$ cat config.mk
export PLATFORM = asap7
export DESIGN_NAME = eth_10g_mac_pause_tx_scheduler_flat
export DESIGN_NICKNAME = d
export VERILOG_FILES = /design/src/rtl/eth_10g_mac_pause_tx_scheduler_if.sv /design/src/rtl/eth_10g_mac_pause_tx_scheduler.sv /design/src/flat_wrapper.sv
export SDC_FILE = /design/constraint.sdc
export NUM_CORES = 1
export LEC_CHECK = 0
export ABC_AREA = 1
export BUFFER_PORTS_ARGS = -buffer_cell BUFx2_ASAP7_75t_R
export CAP_MARGIN = 20
export CORE_MARGIN = 2
export CORE_UTILIZATION = 35
export CORNER = BC
export CTS_CLUSTER_DIAMETER = 25
export CTS_CLUSTER_SIZE = 20
export DETAILED_ROUTE_END_ITERATION = 12
export GPL_ROUTABILITY_DRIVEN = 0
export PLACE_DENSITY = 0.62
export SLEW_MARGIN = 0
export SYNTH_ARGS = -nofsm -noshare
export SYNTH_HDL_FRONTEND = slang
export SYNTH_SLANG_ARGS = --single-unit
$ cat constraint.sdc
# times in ps, capacitances in fF
create_clock -name clk -period 345 [get_ports clk]
set_input_delay 17.25 -clock clk [delete_from_list [all_inputs] [get_ports clk]]
set_output_delay 17.25 -clock clk [all_outputs]
set_load 2 [all_outputs]
$ cat src/rtl/eth_10g_mac_pause_tx_scheduler_if.sv
// Pause-length word stream from the scheduler to the TX pause timing adapter.
// Transfer happens on a rising clk edge when out_valid && out_ready.
interface eth_10g_mac_pause_tx_scheduler_if #(
    parameter int QUANTA_W = 16
);
    logic                out_valid;
    logic [QUANTA_W-1:0] out_data;
    logic                out_ready;

    modport master (output out_valid, output out_data, input out_ready);
    modport slave  (input out_valid, input out_data, output out_ready);
endinterface

$ cat src/rtl/eth_10g_mac_pause_tx_scheduler.sv
// XOFF/XON/software pause-quanta sequencer for the 10G MAC pause TX path.
// Optional statistics counters are built when ETH_10G_PAUSE_SCHED_STATS_EN is defined.
module eth_10g_mac_pause_tx_scheduler #(
    parameter int QUANTA_W  = 16,
    parameter int REFRESH_W = 24,
    parameter int CNT_W     = 32
) (
    input  logic                 clk,
    input  logic                 reset_n,
    input  logic [QUANTA_W-1:0]  cfg_xoff_quanta,
    input  logic [REFRESH_W-1:0] cfg_refresh_period,
    input  logic                 xoff_req,
    input  logic                 sw_req,
    input  logic [QUANTA_W-1:0]  sw_quanta,
    eth_10g_mac_pause_tx_scheduler_if.master pause_tx,
    output logic                 pause_active,
    output logic                 sw_pending,
    output logic [CNT_W-1:0]     stat_xoff_cnt,
    output logic [CNT_W-1:0]     stat_xon_cnt,
    output logic [2:0]           state_dbg
);

    // Handshake: a word moves on a rising edge with out_valid && out_ready; once raised,
    // out_valid and out_data stay put until that edge.
    typedef enum logic [2:0] {
        S_IDLE = 3'd0,
        S_XOFF = 3'd1,
        S_WAIT = 3'd2,
        S_XON  = 3'd3,
        S_SW   = 3'd4
    } state_t;

    state_t               state, state_nxt;
    logic                 out_valid_q, out_valid_nxt;
    logic [QUANTA_W-1:0]  out_data_q, out_data_nxt;
    logic                 pause_q, pause_nxt;
    logic                 sw_pend_q, sw_pend_nxt;
    logic [QUANTA_W-1:0]  sw_quanta_q, sw_quanta_nxt;
    logic [REFRESH_W-1:0] refresh_cnt, refresh_cnt_nxt;
    logic                 xfer;

    assign xfer = out_valid_q && pause_tx.out_ready;

    always_ff @(posedge clk or negedge reset_n) begin
        if (!reset_n) begin
            state <= S_IDLE;
        end else begin
            state <= state_nxt;
        end
    end

    always_comb begin
        state_nxt = state;
        unique case (state)
            S_IDLE: begin
                if (xoff_req) begin
                    state_nxt = S_XOFF;
                end else if (sw_pend_q) begin
                    state_nxt = S_SW;
                end
            end
            S_XOFF: if (xfer) state_nxt = S_WAIT;
            // Falling xoff_req beats refresh expiry so the partner is released promptly.
            S_WAIT: begin
                if (!xoff_req) begin
                    state_nxt = S_XON;
                end else if ((cfg_refresh_period != '0) && (refresh_cnt == REFRESH_W'(1))) begin
                    state_nxt = S_XOFF;
                end
            end
            S_XON:  if (xfer) state_nxt = S_IDLE;
            S_SW:   if (xfer) state_nxt = S_IDLE;
            default: state_nxt = S_IDLE;
        endcase
    end

    always_comb begin
        out_valid_nxt   = out_valid_q;
        out_data_nxt    = out_data_q;
        pause_nxt       = pause_q;
        sw_pend_nxt     = sw_pend_q;
        sw_quanta_nxt   = sw_quanta_q;
        refresh_cnt_nxt = refresh_cnt;

        if (xfer) out_valid_nxt = 1'b0;

        // Each entry into a word-sending state loads the word for the following cycle.
        if (state_nxt != state) begin
            unique case (state_nxt)
                S_XOFF: begin
                    out_valid_nxt = 1'b1;
                    out_data_nxt  = cfg_xoff_quanta;
                end
                S_XON: begin
                    out_valid_nxt = 1'b1;
                    out_data_nxt  = '0;
                end
                S_SW: begin
                    out_valid_nxt = 1'b1;
                    out_data_nxt  = sw_quanta_q;
                end
                default: ;
            endcase
        end

        if (state == S_XOFF && xfer) begin
            pause_nxt       = 1'b1;
            refresh_cnt_nxt = cfg_refresh_period;
        end else if (state == S_WAIT && state_nxt == S_WAIT && refresh_cnt != '0) begin
            refresh_cnt_nxt = refresh_cnt - REFRESH_W'(1);
        end

        if (state == S_XON && xfer) pause_nxt = 1'b0;

        // A fresh request in the same cycle as the sw word leaves keeps the pending flag.
        if (sw_req) begin
            sw_pend_nxt   = 1'b1;
            sw_quanta_nxt = sw_quanta;
        end else if (state == S_SW && xfer) begin
            sw_pend_nxt = 1'b0;
        end
    end

    always_ff @(posedge clk or negedge reset_n) begin
        if (!reset_n) begin
            out_valid_q <= 1'b0;
            out_data_q  <= '0;
            pause_q     <= 1'b0;
            sw_pend_q   <= 1'b0;
            sw_quanta_q <= '0;
            refresh_cnt <= '0;
        end else begin
            out_valid_q <= out_valid_nxt;
            out_data_q  <= out_data_nxt;
            pause_q     <= pause_nxt;
            sw_pend_q   <= sw_pend_nxt;
            sw_quanta_q <= sw_quanta_nxt;
            refresh_cnt <= refresh_cnt_nxt;
        end
    end

`ifdef ETH_10G_PAUSE_SCHED_STATS_EN
    logic [CNT_W-1:0] xoff_cnt_q, xon_cnt_q;

    always_ff @(posedge clk or negedge reset_n) begin
        if (!reset_n) begin
            xoff_cnt_q <= '0;
            xon_cnt_q  <= '0;
        end else begin
            if (state == S_XOFF && xfer) xoff_cnt_q <= xoff_cnt_q + CNT_W'(1);
            if (state == S_XON && xfer)  xon_cnt_q  <= xon_cnt_q + CNT_W'(1);
        end
    end

    assign stat_xoff_cnt = xoff_cnt_q;
    assign stat_xon_cnt  = xon_cnt_q;
`else
    assign stat_xoff_cnt = '0;
    assign stat_xon_cnt  = '0;
`endif

    assign pause_tx.out_valid = out_valid_q;
    assign pause_tx.out_data  = out_data_q;
    assign pause_active       = pause_q;
    assign sw_pending         = sw_pend_q;
    assign state_dbg          = state;

endmodule

$ cat src/flat_wrapper.sv
// flat-port wrapper written by rule: the top's interface ports become plain ports
module eth_10g_mac_pause_tx_scheduler_flat 
#(
    parameter int QUANTA_W  = 16,
    parameter int REFRESH_W = 24,
    parameter int CNT_W     = 32
)
  (clk, reset_n, cfg_xoff_quanta, cfg_refresh_period, xoff_req, sw_req, sw_quanta, pause_active, sw_pending, stat_xoff_cnt, stat_xon_cnt, state_dbg, pause_tx_out_valid, pause_tx_out_data, pause_tx_out_ready);
  eth_10g_mac_pause_tx_scheduler_if #(.QUANTA_W(QUANTA_W)) pause_tx_i ();
  input  logic clk;
  input  logic reset_n;
  input  logic [QUANTA_W-1:0] cfg_xoff_quanta;
  input  logic [REFRESH_W-1:0] cfg_refresh_period;
  input  logic xoff_req;
  input  logic sw_req;
  input  logic [QUANTA_W-1:0] sw_quanta;
  output logic pause_active;
  output logic sw_pending;
  output logic [CNT_W-1:0] stat_xoff_cnt;
  output logic [CNT_W-1:0] stat_xon_cnt;
  output logic [2:0] state_dbg;
  output wire logic [$bits(pause_tx_i.out_valid)-1:0] pause_tx_out_valid;
  output wire logic [$bits(pause_tx_i.out_data)-1:0] pause_tx_out_data;
  input wire logic [$bits(pause_tx_i.out_ready)-1:0] pause_tx_out_ready;
  assign pause_tx_out_valid = pause_tx_i.out_valid;
  assign pause_tx_out_data = pause_tx_i.out_data;
  assign pause_tx_i.out_ready = pause_tx_out_ready;
  eth_10g_mac_pause_tx_scheduler #(.QUANTA_W(QUANTA_W), .REFRESH_W(REFRESH_W), .CNT_W(CNT_W)) u_core (.clk(clk), .reset_n(reset_n), .cfg_xoff_quanta(cfg_xoff_quanta), .cfg_refresh_period(cfg_refresh_period), .xoff_req(xoff_req), .sw_req(sw_req), .sw_quanta(sw_quanta), .pause_tx(pause_tx_i), .pause_active(pause_active), .sw_pending(sw_pending), .stat_xoff_cnt(stat_xoff_cnt), .stat_xon_cnt(stat_xon_cnt), .state_dbg(state_dbg));
endmodule
$ cat asap7_excerpts/config.mk
# Some lines of asap7/config.mk
# The design's config.mk overrides what is set with ?=.
export DONT_USE_CELLS          = *x1p*_ASAP7* *xp*_ASAP7*
export DONT_USE_CELLS          += SDF* ICG*
export PLACE_DENSITY ?= 0.60
export MIN_ROUTING_LAYER       ?= M2
export MIN_CLK_ROUTING_LAYER   ?= M4
export MAX_ROUTING_LAYER       ?= M7
$ cat asap7_excerpts/tech.lef
# Some lines of asap7/lef/asap7_tech_1x_201209.lef
LAYER M1
  TYPE ROUTING ;
  DIRECTION VERTICAL ;
  PITCH 0.036 ;
  WIDTH 0.018 ;
END M1
LAYER M2
  TYPE ROUTING ;
  DIRECTION HORIZONTAL ;
  WIDTH 0.018 ;
  PITCH 0.045 0.036 ;
END M2
LAYER M3
  TYPE ROUTING ;
  DIRECTION VERTICAL ;
  PITCH 0.036 ;
  WIDTH 0.018 ;
END M3
LAYER M4
  TYPE ROUTING ;
  DIRECTION HORIZONTAL ;
  PITCH 0.048 ;
  WIDTH 0.024 ;
END M4
LAYER M5
  TYPE ROUTING ;
  DIRECTION VERTICAL ;
  PITCH 0.048 ;
  WIDTH 0.024 ;
END M5
LAYER M6
  TYPE ROUTING ;
  DIRECTION HORIZONTAL ;
  PITCH 0.064 ;
  WIDTH 0.032 ;
END M6
LAYER M7
  TYPE ROUTING ;
  DIRECTION VERTICAL ;
  PITCH 0.064 ;
  WIDTH 0.032 ;
  TYPE ROUTING ;
  DIRECTION VERTICAL ;
END M7
# Some lines of asap7/lef/asap7sc7p5t_28_R_1x_220121a.lef
SITE asap7sc7p5t
  CLASS CORE ;
  SIZE 0.054 BY 0.270 ;
END asap7sc7p5t
$ cat asap7_excerpts/setRC.tcl
# Some lines of asap7/setRC.tcl
# kohm/um and fF/um, for estimates until the routed wires are extracted.
set_layer_rc -layer M2 -resistance 4.62311E-02 -capacitance 1.84542E-01
set_layer_rc -layer M3 -resistance 3.63251E-02 -capacitance 1.53955E-01
set_layer_rc -layer M4 -resistance 2.03083E-02 -capacitance 1.89434E-01
set_layer_rc -layer M5 -resistance 1.93005E-02 -capacitance 1.71593E-01
set_layer_rc -layer M6 -resistance 1.18619E-02 -capacitance 1.76146E-01
set_layer_rc -layer M7 -resistance 1.25311E-02 -capacitance 1.47030E-01
set_wire_rc -signal -resistance 3.23151E-02 -capacitance 1.73323E-01
set_wire_rc -clock -resistance 5.13971E-02 -capacitance 1.44549E-01
$ cat asap7_excerpts/cells.lib
/* An excerpt, not the whole library; the values are those that the flow read. Cells: for some kinds
   of gate, the type with the most instances after synthesis of run 1. Some cells of the worst setup
   path after layout of run 1 are included. Some of that path's arcs have their delay table, in
   full. All files have the units and conditions of the first. Everything else is left out. */
/* asap7/lib/NLDM/asap7sc7p5t_INVBUF_RVT_FF_nldm_220122.lib.gz */
library (asap7sc7p5t_INVBUF_RVT_FF_nldm_211120) {
  delay_model : table_lookup;
  capacitive_load_unit (1,ff);
  leakage_power_unit : "1pW";
  time_unit : "1ps";
  voltage_unit : "1V";
  nom_temperature : 0;
  nom_voltage : 0.77;
  operating_conditions (PVT_0P77V_0C) {
    process : 1;
    temperature : 0;
    voltage : 0.77;
  }
  cell (BUFx2_ASAP7_75t_R) {
    area : 0.0729;
    leakage_power () {
      value : 86.9786;
    }
    pin (Y) {
      direction : output;
      function : "A";
    }
    pin (A) {
      direction : input;
      capacitance : 0.577042;
      rise_capacitance : 0.577042;
      fall_capacitance : 0.576706;
    }
  }
  cell (INVx1_ASAP7_75t_R) {
    area : 0.04374;
    leakage_power () {
      value : 32.6162;
    }
    pin (Y) {
      direction : output;
      function : "!A";
    }
    pin (A) {
      direction : input;
      capacitance : 0.683716;
      rise_capacitance : 0.683678;
      fall_capacitance : 0.683716;
    }
  }
}
/* asap7/lib/NLDM/asap7sc7p5t_SIMPLE_RVT_FF_nldm_211120.lib.gz */
library (asap7sc7p5t_SIMPLE_RVT_FF_nldm_250407) {
  lu_table_template (delay_template_7x7) {
    variable_1 : input_net_transition;
    variable_2 : total_output_net_capacitance;
  }
  cell (NAND2x1_ASAP7_75t_R) {
    area : 0.08748;
    cell_leakage_power : 73.0228;
    leakage_power () {
      value : 73.0228;
    }
    pin (Y) {
      direction : output;
      function : "(!A) + (!B)";
    }
    pin (A) {
      direction : input;
      capacitance : 1.07898;
      rise_capacitance : 1.07898;
      fall_capacitance : 1.04531;
    }
    pin (B) {
      direction : input;
      capacitance : 1.08055;
      rise_capacitance : 1.07894;
      fall_capacitance : 1.08055;
    }
  }
  cell (NAND2x2_ASAP7_75t_R) {
    area : 0.1458;
    pin (Y) {
      direction : output;
      function : "(!A) + (!B)";
      timing () {
        related_pin : "A";
        timing_sense : negative_unate;
        timing_type : combinational;
        cell_rise (delay_template_7x7) {
          index_1 ("5, 10, 20, 40, 80, 160, 320");
          index_2 ("1.44, 2.88, 5.76, 11.52, 23.04, 46.08, 92.16");
          values ( \
            "7.70223, 9.71987, 13.6363, 21.3366, 36.6264, 67.135, 128.084", \
            "9.34862, 11.3785, 15.3199, 23.0438, 38.3531, 68.8662, 129.848", \
            "12.2252, 14.6549, 18.7669, 26.515, 41.8539, 72.3806, 133.367", \
            "16.3774, 19.5022, 24.8643, 33.517, 48.88, 79.4439, 140.475", \
            "22.4811, 26.5498, 33.5988, 44.9362, 62.9085, 93.5507, 154.657", \
            "31.7285, 37.1278, 46.3945, 61.2255, 84.9883, 121.485, 183.076", \
            "46.8582, 53.7978, 65.5195, 85.1937, 116.415, 164.683, 238.864" \
          );
        }
      }
    }
    pin (A) {
      direction : input;
      capacitance : 2.09909;
      rise_capacitance : 2.09909;
      fall_capacitance : 2.03619;
    }
    pin (B) {
      direction : input;
      capacitance : 2.22176;
      rise_capacitance : 2.21795;
      fall_capacitance : 2.22176;
    }
  }
  cell (NOR2x1_ASAP7_75t_R) {
    area : 0.08748;
    cell_leakage_power : 45.8729;
    leakage_power () {
      value : 45.8729;
    }
    pin (Y) {
      direction : output;
      function : "(!A * !B)";
    }
    pin (A) {
      direction : input;
      capacitance : 1.08944;
      rise_capacitance : 1.05275;
      fall_capacitance : 1.08944;
    }
    pin (B) {
      direction : input;
      capacitance : 1.10419;
      rise_capacitance : 1.10419;
      fall_capacitance : 1.10223;
    }
  }
  cell (NOR2x2_ASAP7_75t_R) {
    area : 0.1458;
    pin (Y) {
      direction : output;
      function : "(!A * !B)";
      timing () {
        related_pin : "A";
        timing_sense : negative_unate;
        timing_type : combinational;
        cell_fall (delay_template_7x7) {
          index_1 ("5, 10, 20, 40, 80, 160, 320");
          index_2 ("1.44, 2.88, 5.76, 11.52, 23.04, 46.08, 92.16");
          values ( \
            "6.93264, 8.73211, 12.1946, 18.9811, 32.4361, 59.2911, 112.931", \
            "8.44666, 10.2645, 13.7471, 20.5541, 34.041, 60.8854, 114.546", \
            "10.7156, 13.02, 16.8879, 23.7455, 37.2477, 64.1424, 117.774", \
            "13.7775, 16.8085, 21.8272, 29.9906, 43.7167, 70.5953, 124.258", \
            "17.9366, 21.8517, 28.4557, 39.1611, 55.9979, 83.5882, 137.283", \
            "23.6692, 28.6913, 37.2894, 51.4539, 73.5418, 107.884, 163.325", \
            "31.7071, 38.2692, 49.5177, 67.7089, 96.9505, 142.348, 211.687" \
          );
        }
      }
    }
    pin (A) {
      direction : input;
      capacitance : 2.10831;
      rise_capacitance : 2.03878;
      fall_capacitance : 2.10831;
    }
    pin (B) {
      direction : input;
      capacitance : 2.22658;
      rise_capacitance : 2.22658;
      fall_capacitance : 2.22236;
    }
  }
}
/* asap7/lib/NLDM/asap7sc7p5t_SEQ_RVT_FF_nldm_220123.lib */
library (asap7sc7p5t_SEQ_RVT_FF_nldm_220123) {
  cell (DFFASRHQNx1_ASAP7_75t_R) {
    area : 0.37908;
    leakage_power () {
      value : 190.671;
    }
    pin (QN) {
      direction : output;
      function : "IQN";
    }
    pin (CLK) {
      direction : input;
      capacitance : 0.503152;
      rise_capacitance : 0.503152;
      fall_capacitance : 0.502958;
    }
    pin (D) {
      direction : input;
      capacitance : 0.623429;
      rise_capacitance : 0.623429;
      fall_capacitance : 0.620511;
    }
    pin (RESETN) {
      direction : input;
      capacitance : 0.802909;
      rise_capacitance : 0.802909;
      fall_capacitance : 0.800303;
    }
    pin (SETN) {
      direction : input;
      capacitance : 1.16446;
      rise_capacitance : 1.16211;
      fall_capacitance : 1.16446;
    }
    ff (IQN,IQNN) {
      clear : "!SETN";
      clocked_on : "CLK";
      next_state : "!D";
      preset : "!RESETN";
    }
  }
}
The excerpt's cells in the synthesized netlist of run 1
{"cell_type": "BUFx2", "n": 80, "area_um2": 5.832}
{"cell_type": "NOR2x1", "n": 64, "area_um2": 5.599}
{"cell_type": "DFFASRHQNx1", "n": 62, "area_um2": 23.503}
{"cell_type": "INVx1", "n": 57, "area_um2": 2.493}
{"cell_type": "NAND2x1", "n": 54, "area_um2": 4.724}
{"cell_type": "NAND2x2", "n": 7, "area_um2": 1.021}
{"cell_type": "NOR2x2", "n": 3, "area_um2": 0.437}
{"cell_type": "other types (23)", "n": 200, "area_um2": 22.730}
{"cell_type": "total", "n": 527, "area_um2": 66.339}

Worst setup path after layout of run 1, arc by arc
With extracted wires. A load is pins plus wire; the timer also models wire resistance, so a delay can differ from the table's value at that load.
{"block": "layout_path_start", "path_kind": "flip-flop to flip-flop", "launch_clk_at_ps": 46.0}
{"cell_type": "DFFASRHQNx1", "pins": "CLK->QN", "edge_in_out": "rise->fall", "input_wire_delay_ps": 0.0, "input_slew_ps": 16.0, "fanout": 4, "load_cap_fF": 6.01, "arc_delay_ps": 59.9}
{"cell_type": "NAND2x2", "pins": "A->Y", "edge_in_out": "fall->rise", "input_wire_delay_ps": 0.7, "input_slew_ps": 43.1, "fanout": 2, "load_cap_fF": 3.17, "arc_delay_ps": 20.5}
{"cell_type": "NOR2x2", "pins": "A->Y", "edge_in_out": "rise->fall", "input_wire_delay_ps": 0.2, "input_slew_ps": 22.4, "fanout": 3, "load_cap_fF": 3.42, "arc_delay_ps": 14.1}
{"cell_type": "NAND2x1", "pins": "B->Y", "edge_in_out": "fall->rise", "input_wire_delay_ps": 0.3, "input_slew_ps": 16.0, "fanout": 5, "load_cap_fF": 5.77, "arc_delay_ps": 23.4}
{"cell_type": "NOR2x1", "pins": "A->Y", "edge_in_out": "rise->fall", "input_wire_delay_ps": 0.8, "input_slew_ps": 41.2, "fanout": 5, "load_cap_fF": 5.82, "arc_delay_ps": 30.2}
{"cell_type": "NAND3x1", "pins": "A->Y", "edge_in_out": "fall->rise", "input_wire_delay_ps": 0.5, "input_slew_ps": 39.1, "fanout": 1, "load_cap_fF": 1.60, "arc_delay_ps": 18.6}
{"cell_type": "NOR3x1", "pins": "A->Y", "edge_in_out": "rise->fall", "input_wire_delay_ps": 0.1, "input_slew_ps": 23.1, "fanout": 1, "load_cap_fF": 1.76, "arc_delay_ps": 13.9}
{"cell_type": "NAND3x1", "pins": "A->Y", "edge_in_out": "fall->rise", "input_wire_delay_ps": 0.2, "input_slew_ps": 23.3, "fanout": 1, "load_cap_fF": 1.20, "arc_delay_ps": 13.6}
{"cell_type": "AOI21x1", "pins": "A2->Y", "edge_in_out": "rise->fall", "input_wire_delay_ps": 0.1, "input_slew_ps": 23.3, "fanout": 4, "load_cap_fF": 4.56, "arc_delay_ps": 17.1}
{"cell_type": "INVx1", "pins": "A->Y", "edge_in_out": "fall->rise", "input_wire_delay_ps": 0.4, "input_slew_ps": 26.7, "fanout": 2, "load_cap_fF": 1.83, "arc_delay_ps": 14.2}
{"cell_type": "BUFx3", "pins": "A->Y", "edge_in_out": "rise->rise", "input_wire_delay_ps": 0.0, "input_slew_ps": 17.8, "fanout": 19, "load_cap_fF": 24.10, "arc_delay_ps": 33.9}
{"cell_type": "OAI21x1", "pins": "A2->Y", "edge_in_out": "rise->fall", "input_wire_delay_ps": 5.5, "input_slew_ps": 57.3, "fanout": 1, "load_cap_fF": 0.74, "arc_delay_ps": 11.2}
{"block": "layout_capture", "arrival_time_ps": 325.5, "required_time_ps": 385.5, "setup_slack_ps": 60.0}

==> impl_metrics.ini, run 1 <==
[outcome]
status = complete, no violations

[timing]
min_period_over_period_pct = 82.6
slew_headroom_pct = 28.5
period_needed_ps = 285
final-max-slew-violation-count = 0
setup_viol = 0
max_freq_ghz = 3.51
setup_tns_ps = 0
rsz0062_at_grt = false
tightest_slew_ps = 229
finClkSkew_ps = 2.92
hold_viol_final = 0

[power]
p_per_area_mw_per_mm2 = 21100
peakVddDrop_uv = 5550
power.total_mw = 1.74
leakage_nw = 38.9

[critical_path]
end_kind = flop
rrSetupSlack_ps = 60
path_buf_inv = 2
start_kind = flop
worstPathMaxFanout = 19
cp_top_family = simple AND/OR/NAND/NOR gates
critPathKind = flop to flop
rr_worst_depth = 11
max_stage_delay_ps = 60
required_ps = 385
crit_arrival_ps = 325
crit_slowest_cell = DFFASRHQNx1
critPathMostFrequentCell = NAND3x1
cp_cell_sequence = NAND2x2 -> NOR2x2 -> NAND2x1 -> NOR2x1 -> NAND3x1 -> NOR3x1 -> NAND3x1 -> AOI21x1 -> INVx1 -> BUFx3 -> OAI21x1
r2r_end = u_core.refresh_cnt[5]
r2r-start = u_core.refresh_cnt[2]

[min_path]
hold_depth = 4
hp-class = input port to flop
hold_start = sw_quanta[13]
hold_path_end = u_core.sw_quanta_q[13]

[yosys]
synth_area_leaders = DFFASRHQNx1 (35%), BUFx2 (8.8%), NOR2x1 (8.4%)
ys.flop_type = DFFASRHQNx1
synth_cell_types = 30
yosys.area_share.simple_pct = 24.3
synth_most_common_cell = BUFx2
ys_ff_latch = 62
yosys-top-cells-count = BUFx2 (80), NOR2x1 (64), DFFASRHQNx1 (62), INVx1 (57), NAND2x1 (54)
ys_warn_count = 1
synth_area_per_cell_um2 = 0.126
synth_top_area_share_pct = 35.4
postSynth.asyncResetShare_pct = 100
synthXorXnorAreaFrac_pct = 2.18
synth_comb_area_leader = simple AND/OR/NAND/NOR gates
syn_area_um2 = 66.3
netlist_instances = 527
yosys.area.top_type = DFFASRHQNx1
synth_fa_ha_area_share_pct = 0
synth-compound-area-share_pct = 24.2
yosysSeqAreaShare_pct = 35.4

[route]
first_pass_iters = 4
drc_errors = 0
wl_per_cell_um = 1.87
wl_um = 1590
via_per_inst = 5.81
vias = 4964
first_iter_violations = 158
drtAntennaViolNets = 0

[place]
io_buffers = 82
placed_area_um2 = 74.8
hpwlAfterDp_um = 1200

[clock_tree]
htree_levels = 3
clock_latency_ps = 47
clk_pin_slew_ps = 17
cts_tree = done
cts_setup_buffers = 0
cts-root-buf = BUFx4
cts.sinks = 62
cts_made_buffers = 9
clock_path_buffers = 2

[cells_and_area]
area_delta_synth_final_pct = 24.7
drive_above_1_share_pct = 30.1
utilization_pct = 44.8
nets = 810
diodes = 0
fin_area_um2 = 82.7

[global_routing]
grt_first_pass_wirelength_um = 2560
grtUsageTotal_pct = 6.17
grt_max_degree = 63
overflow = 0
grt_pass1_vias = 4898

[die]
start_util_pct = 36.0
die-area_um2 = 316
ios = 147
num_rows = 50
core_area_um2 = 184
die_x_um = 17.8
die_y_um = 17.8

[flow_run]
drv_cap = 0
## worst max path at each step
| stage | startpoint | to | slack, ps | cells past startpoint |
|---|---|---|---|---|
| after global placement | u_core.refresh_cnt[2] | u_core.refresh_cnt[8] | 71 | 11 |
| after detailed placement | u_core.refresh_cnt[2] | u_core.refresh_cnt[5] | 65 | 11 |
| after global routing | u_core.refresh_cnt[2] | u_core.refresh_cnt[10] | 48 | 11 |
| after floorplan | u_core.refresh_cnt[6] | u_core.refresh_cnt[2] | 95 | 10 |
| after CTS | u_core.refresh_cnt[2] | u_core.refresh_cnt[5] | 62 | 11 |
| final | u_core.refresh_cnt[2] | u_core.refresh_cnt[5] | 60 | 11 |
## worst reg2reg max path: stages (launching register included)
cell         delay [ps]
DFFASRHQNx1          60
NAND2x2              21
NOR2x2               14
NAND2x1              24
NOR2x1               31
NAND3x1              19
NOR3x1               14
NAND3x1              14
AOI21x1              17
INVx1                15
BUFx3                34
OAI21x1              17
## what timing repair did
action	4_1_cts	5_1_grt
resized for setup	0	0
hold buffers	83	1
hold endpoints to repair	51	1
## cell families after synthesis
logic type	after synthesis
buf+inv	146
flops	62
other cells	2
xor+xnor	9
compound gates	143
simple gates	165
## through the flow
| stage | instances | setup WS, ps | hold slack, ps |
|---|---|---|---|
| final | 854 | 60.0 | 4.23 |
| after global routing | 854 | 47.8 | 2.14 |
| after CTS | 853 | 62.0 | 0.0843 |
| after detailed placement | 754 | 65.1 | 31.5 |
| after global placement | 754 | 71.0 | 31.3 |
| after floorplan | 651 | 95.4 | 0.347 |
## cells in the final DEF (no fill, tap or decap), drive strengths merged
cell	synthesis	layout
AND2	5	5
AND3	12	12
AND4	1	1
AO21	37	37
AOI21	30	30
AOI22	18	18
BUF	87	186
DFFASRHQN	62	62
INV	59	63
NAND2	61	61
NAND3	9	9
NOR2	67	67
NOR3	5	5
OA21	9	9
OA22	1	1
OAI21	48	48
OR3	2	2
OR4	1	1
OR5	2	2
TIEHI	1	62
TIELO	1	64
XNOR2	5	5
XOR2	4	4
## routing by layer
layer | vias to the layer above | track usage (%) | share of wire, % | wire (um)
M7 | - | 0 | 0 | 0
M6 | 0 | 0 | 0 | 0
M5 | 0 | 2.27 | 4.8 | 77
M4 | 85 | 3.02 | 11 | 183
M3 | 301 | 11.8 | 46 | 735
M2 | 2624 | 13.1 | 37 | 597
M1 | 1954 | - | - | -
## cell type report
cell class	count	area, um2
clock buffer	12	1.40
clock inverter	4	0.350
fill	983	102
inverter	59	2.61
multi-input combinational	317	33.6
sequential	62	23.5
tap	100	2.92
tie	126	5.51
timing repair buffer	174	12.8
## report_power, final
group | switching (mW) | internal (mW)
registers | 0.114 | 0.400
clock network | 0.109 | 0.106
logic | 0.609 | 0.404
total | 0.832 | 0.910
## state kept, by name, indices dropped and copies added (netlist names)
signal / flops
u_core.pause_active: 1
u_core.pause_tx.out_data: 16
u_core.pause_tx.out_valid: 1
u_core.refresh_cnt: 24
u_core.state_dbg: 3
u_core.sw_pending: 1
u_core.sw_quanta_q: 16
Power figures use the tool's default switching activity.
==> run 2, diff against run 1 <==
PLACE_DENSITY = 0.64   (was 0.62)
clock period = 238 ps   (was 345 ps; I/O delays follow)
==> run 2 against run 1 <==
Against the previous run:
- wire length rose by 7.3%
- register-to-register slack worse by 54 ps
- maximum frequency up 23%
- combinational power rose by 77%
- final area is 8.2% higher
- count of clock-buffer cells in the layout is 1 higher
- critical endpoint is now u_core.pause_tx.out_data[7]
- largest power group unchanged
==> impl_metrics.ini, run 2 (synthesis results as in run 1) <==
[route]
wl_per_cell_um = 1.85
via_per_inst = 5.82
wl_m4_um = 205
wl_m2_um = 589
drc_errors = 0
dr_wl_m3_um = 826
vias = 5370
drtAntennaViolNets = 0
wl_um = 1710
first_iter_violations = 85
first_pass_iters = 3

[critical_path]
end_kind = flop
rr_worst_depth = 10
start_kind = flop
r2r-start = u_core.refresh_cnt[4]
r2r_end = u_core.pause_tx.out_data[7]
rrSetupSlack_ps = 6
crit_arrival_ps = 266
critPathKind = flop to flop
worstPathMaxFanout = 16
required_ps = 272

[timing]
period_needed_ps = 232
tightest_slew_ps = 109
max_freq_ghz = 4.30
hold_viol_final = 0
slew_headroom_pct = 66.0
rsz0062_at_grt = true
final-max-slew-violation-count = 0
finClkSkew_ps = 2.78
min_period_over_period_pct = 97.6
setup_viol = 0

[power]
clockPowerShare_pct = 11.6
p_per_area_mw_per_mm2 = 31200
sw_frac_of_total_pct = 45.4
peakVddDrop_uv = 8160
leakage_nw = 45.4
switchingPower_mw = 1.27
seqPwrFrac_pct = 24.3
combPwrFrac_pct = 64.1
internal_power_mw = 1.52
power.total_mw = 2.79

[place]
dp.cells = 786
hpwlAfterDp_um = 1280
io_buffers = 82

[cells_and_area]
largest_reg_flops = 24
fin_cells = 922
diodes = 0
layout_common_cells = BUFx2 (193), TIELOx1 (64), NOR2x1 (63)
drive_above_1_share_pct = 36.5
layout_commonest_cell = BUFx2
fill_cells = 978
nets = 879
utilization_pct = 48.5
area_delta_synth_final_pct = 34.9
top_register = u_core.refresh_cnt

[min_path]
hold_depth = 5
hold_start = cfg_refresh_period[6]
hp-class = input port to flop
hold_path_end = u_core.refresh_cnt[6]

[clock_tree]
cts_tree = done
clk_pin_slew_ps = 15
cts_made_buffers = 9
htree_levels = 3
clock_path_buffers = 2
clock_latency_ps = 46
cts.sinks = 62
cts-root-buf = BUFx4

[die]
start_util_pct = 36.0
die_y_um = 17.8
die_x_um = 17.8
num_rows = 50
core_area_um2 = 184
ios = 147
die-area_um2 = 316

[global_routing]
grt_first_pass_wirelength_um = 2670
overflow = 0
grt_util_m3_pct = 13.0
grtUsageTotal_pct = 6.48
use_m2_pct = 12.9
grt_busiest_layer = M3
grt_util_m4_pct = 3.54
grt_max_degree = 39
grt_pass1_vias = 5077

[outcome]
status = complete, no violations

[flow_run]
drv_cap = 0
run 2: cell count changes in the layout (fill, tap and decap cells not counted), sizes merged:
cell and change:
INV -2, BUF +70
run 2: worst max-delay path, cell delays in order (launching register included):
cell,delay [ps]
DFFASRHQNx1,46
NAND2x1,19
NOR2x2,17
NAND2x1,15
NOR3x1,17
AOI21x1,21
OAI21x1,18
NAND2x2,18
BUFx12f,19
AOI22x1,10
AOI21x1,11
run 2: timing repair:
action / CTS / global route
hold buffers: 109 / 1
setup endpoints to repair: 0 / 35
endpoints found under the hold margin: 80 / 1
setup buffers: 0 / 11
gates resized for setup: 0 / 7
run 2: how the worst max path moves through the flow:
stage | slack (ps) | cells past startpoint | to | from
floorplan | -1 | 10 | u_core.refresh_cnt[2] | u_core.refresh_cnt[6]
global placement | 8 | 10 | u_core.refresh_cnt[20] | u_core.state_dbg[0]
detailed placement | 5 | 10 | u_core.pause_tx.out_data[7] | u_core.refresh_cnt[6]
CTS | 2 | 10 | u_core.refresh_cnt[15] | u_core.state_dbg[0]
global route | -1 | 11 | u_core.pause_tx.out_data[2] | u_core.refresh_cnt[9]
finish | 6 | 10 | u_core.pause_tx.out_data[7] | u_core.refresh_cnt[4]
run 2: power groups by stage:
stage               clock network [mW]  logic, mW  registers [mW]
floorplan                            0       1.29           0.725
global placement                     0       1.63           0.689
detailed placement                   0       1.65           0.691
CTS                              0.327       1.70           0.682
global route                     0.340       1.87           0.688
finish                           0.323       1.79           0.679
run 2: area by class of cell:
class                   count  area [um2]  area share, %
multi-input cells         317        33.9           37.9
flip-flops and latches     62        23.5           26.3
repair buffers            243        19.2           21.5
tie cells                 126        5.51           6.16
well taps                 100        2.92           3.26
inverters                  59        2.61           2.92
clock buffers              13        1.63           1.82
clock inverters             2       0.160          0.179
run 2: stage by stage:
stage          hold WS (ps)  setup WS (ps)  area (um2)  TNS (ps)
3_5_place_dp           26.1           4.85        78.1         0
2_1_floorplan         -5.00          -1.49        72.0     -36.1
4_1_cts               0.241           1.60        87.8         0
5_1_grt              0.0157         -0.995        89.5     -4.27
3_3_place_gp           25.9           8.35        78.1         0
6_report               2.64           5.63        89.5         0
run 2: metal layers:
layer | part of all wire (%) | vias up
M5 | 5.2 | 0
M4 | 12 | 83
M3 | 48 | 327
M2 | 34 | 2870
M6 | 0 | 0
M1 | - | 2090
M7 | 0 | -
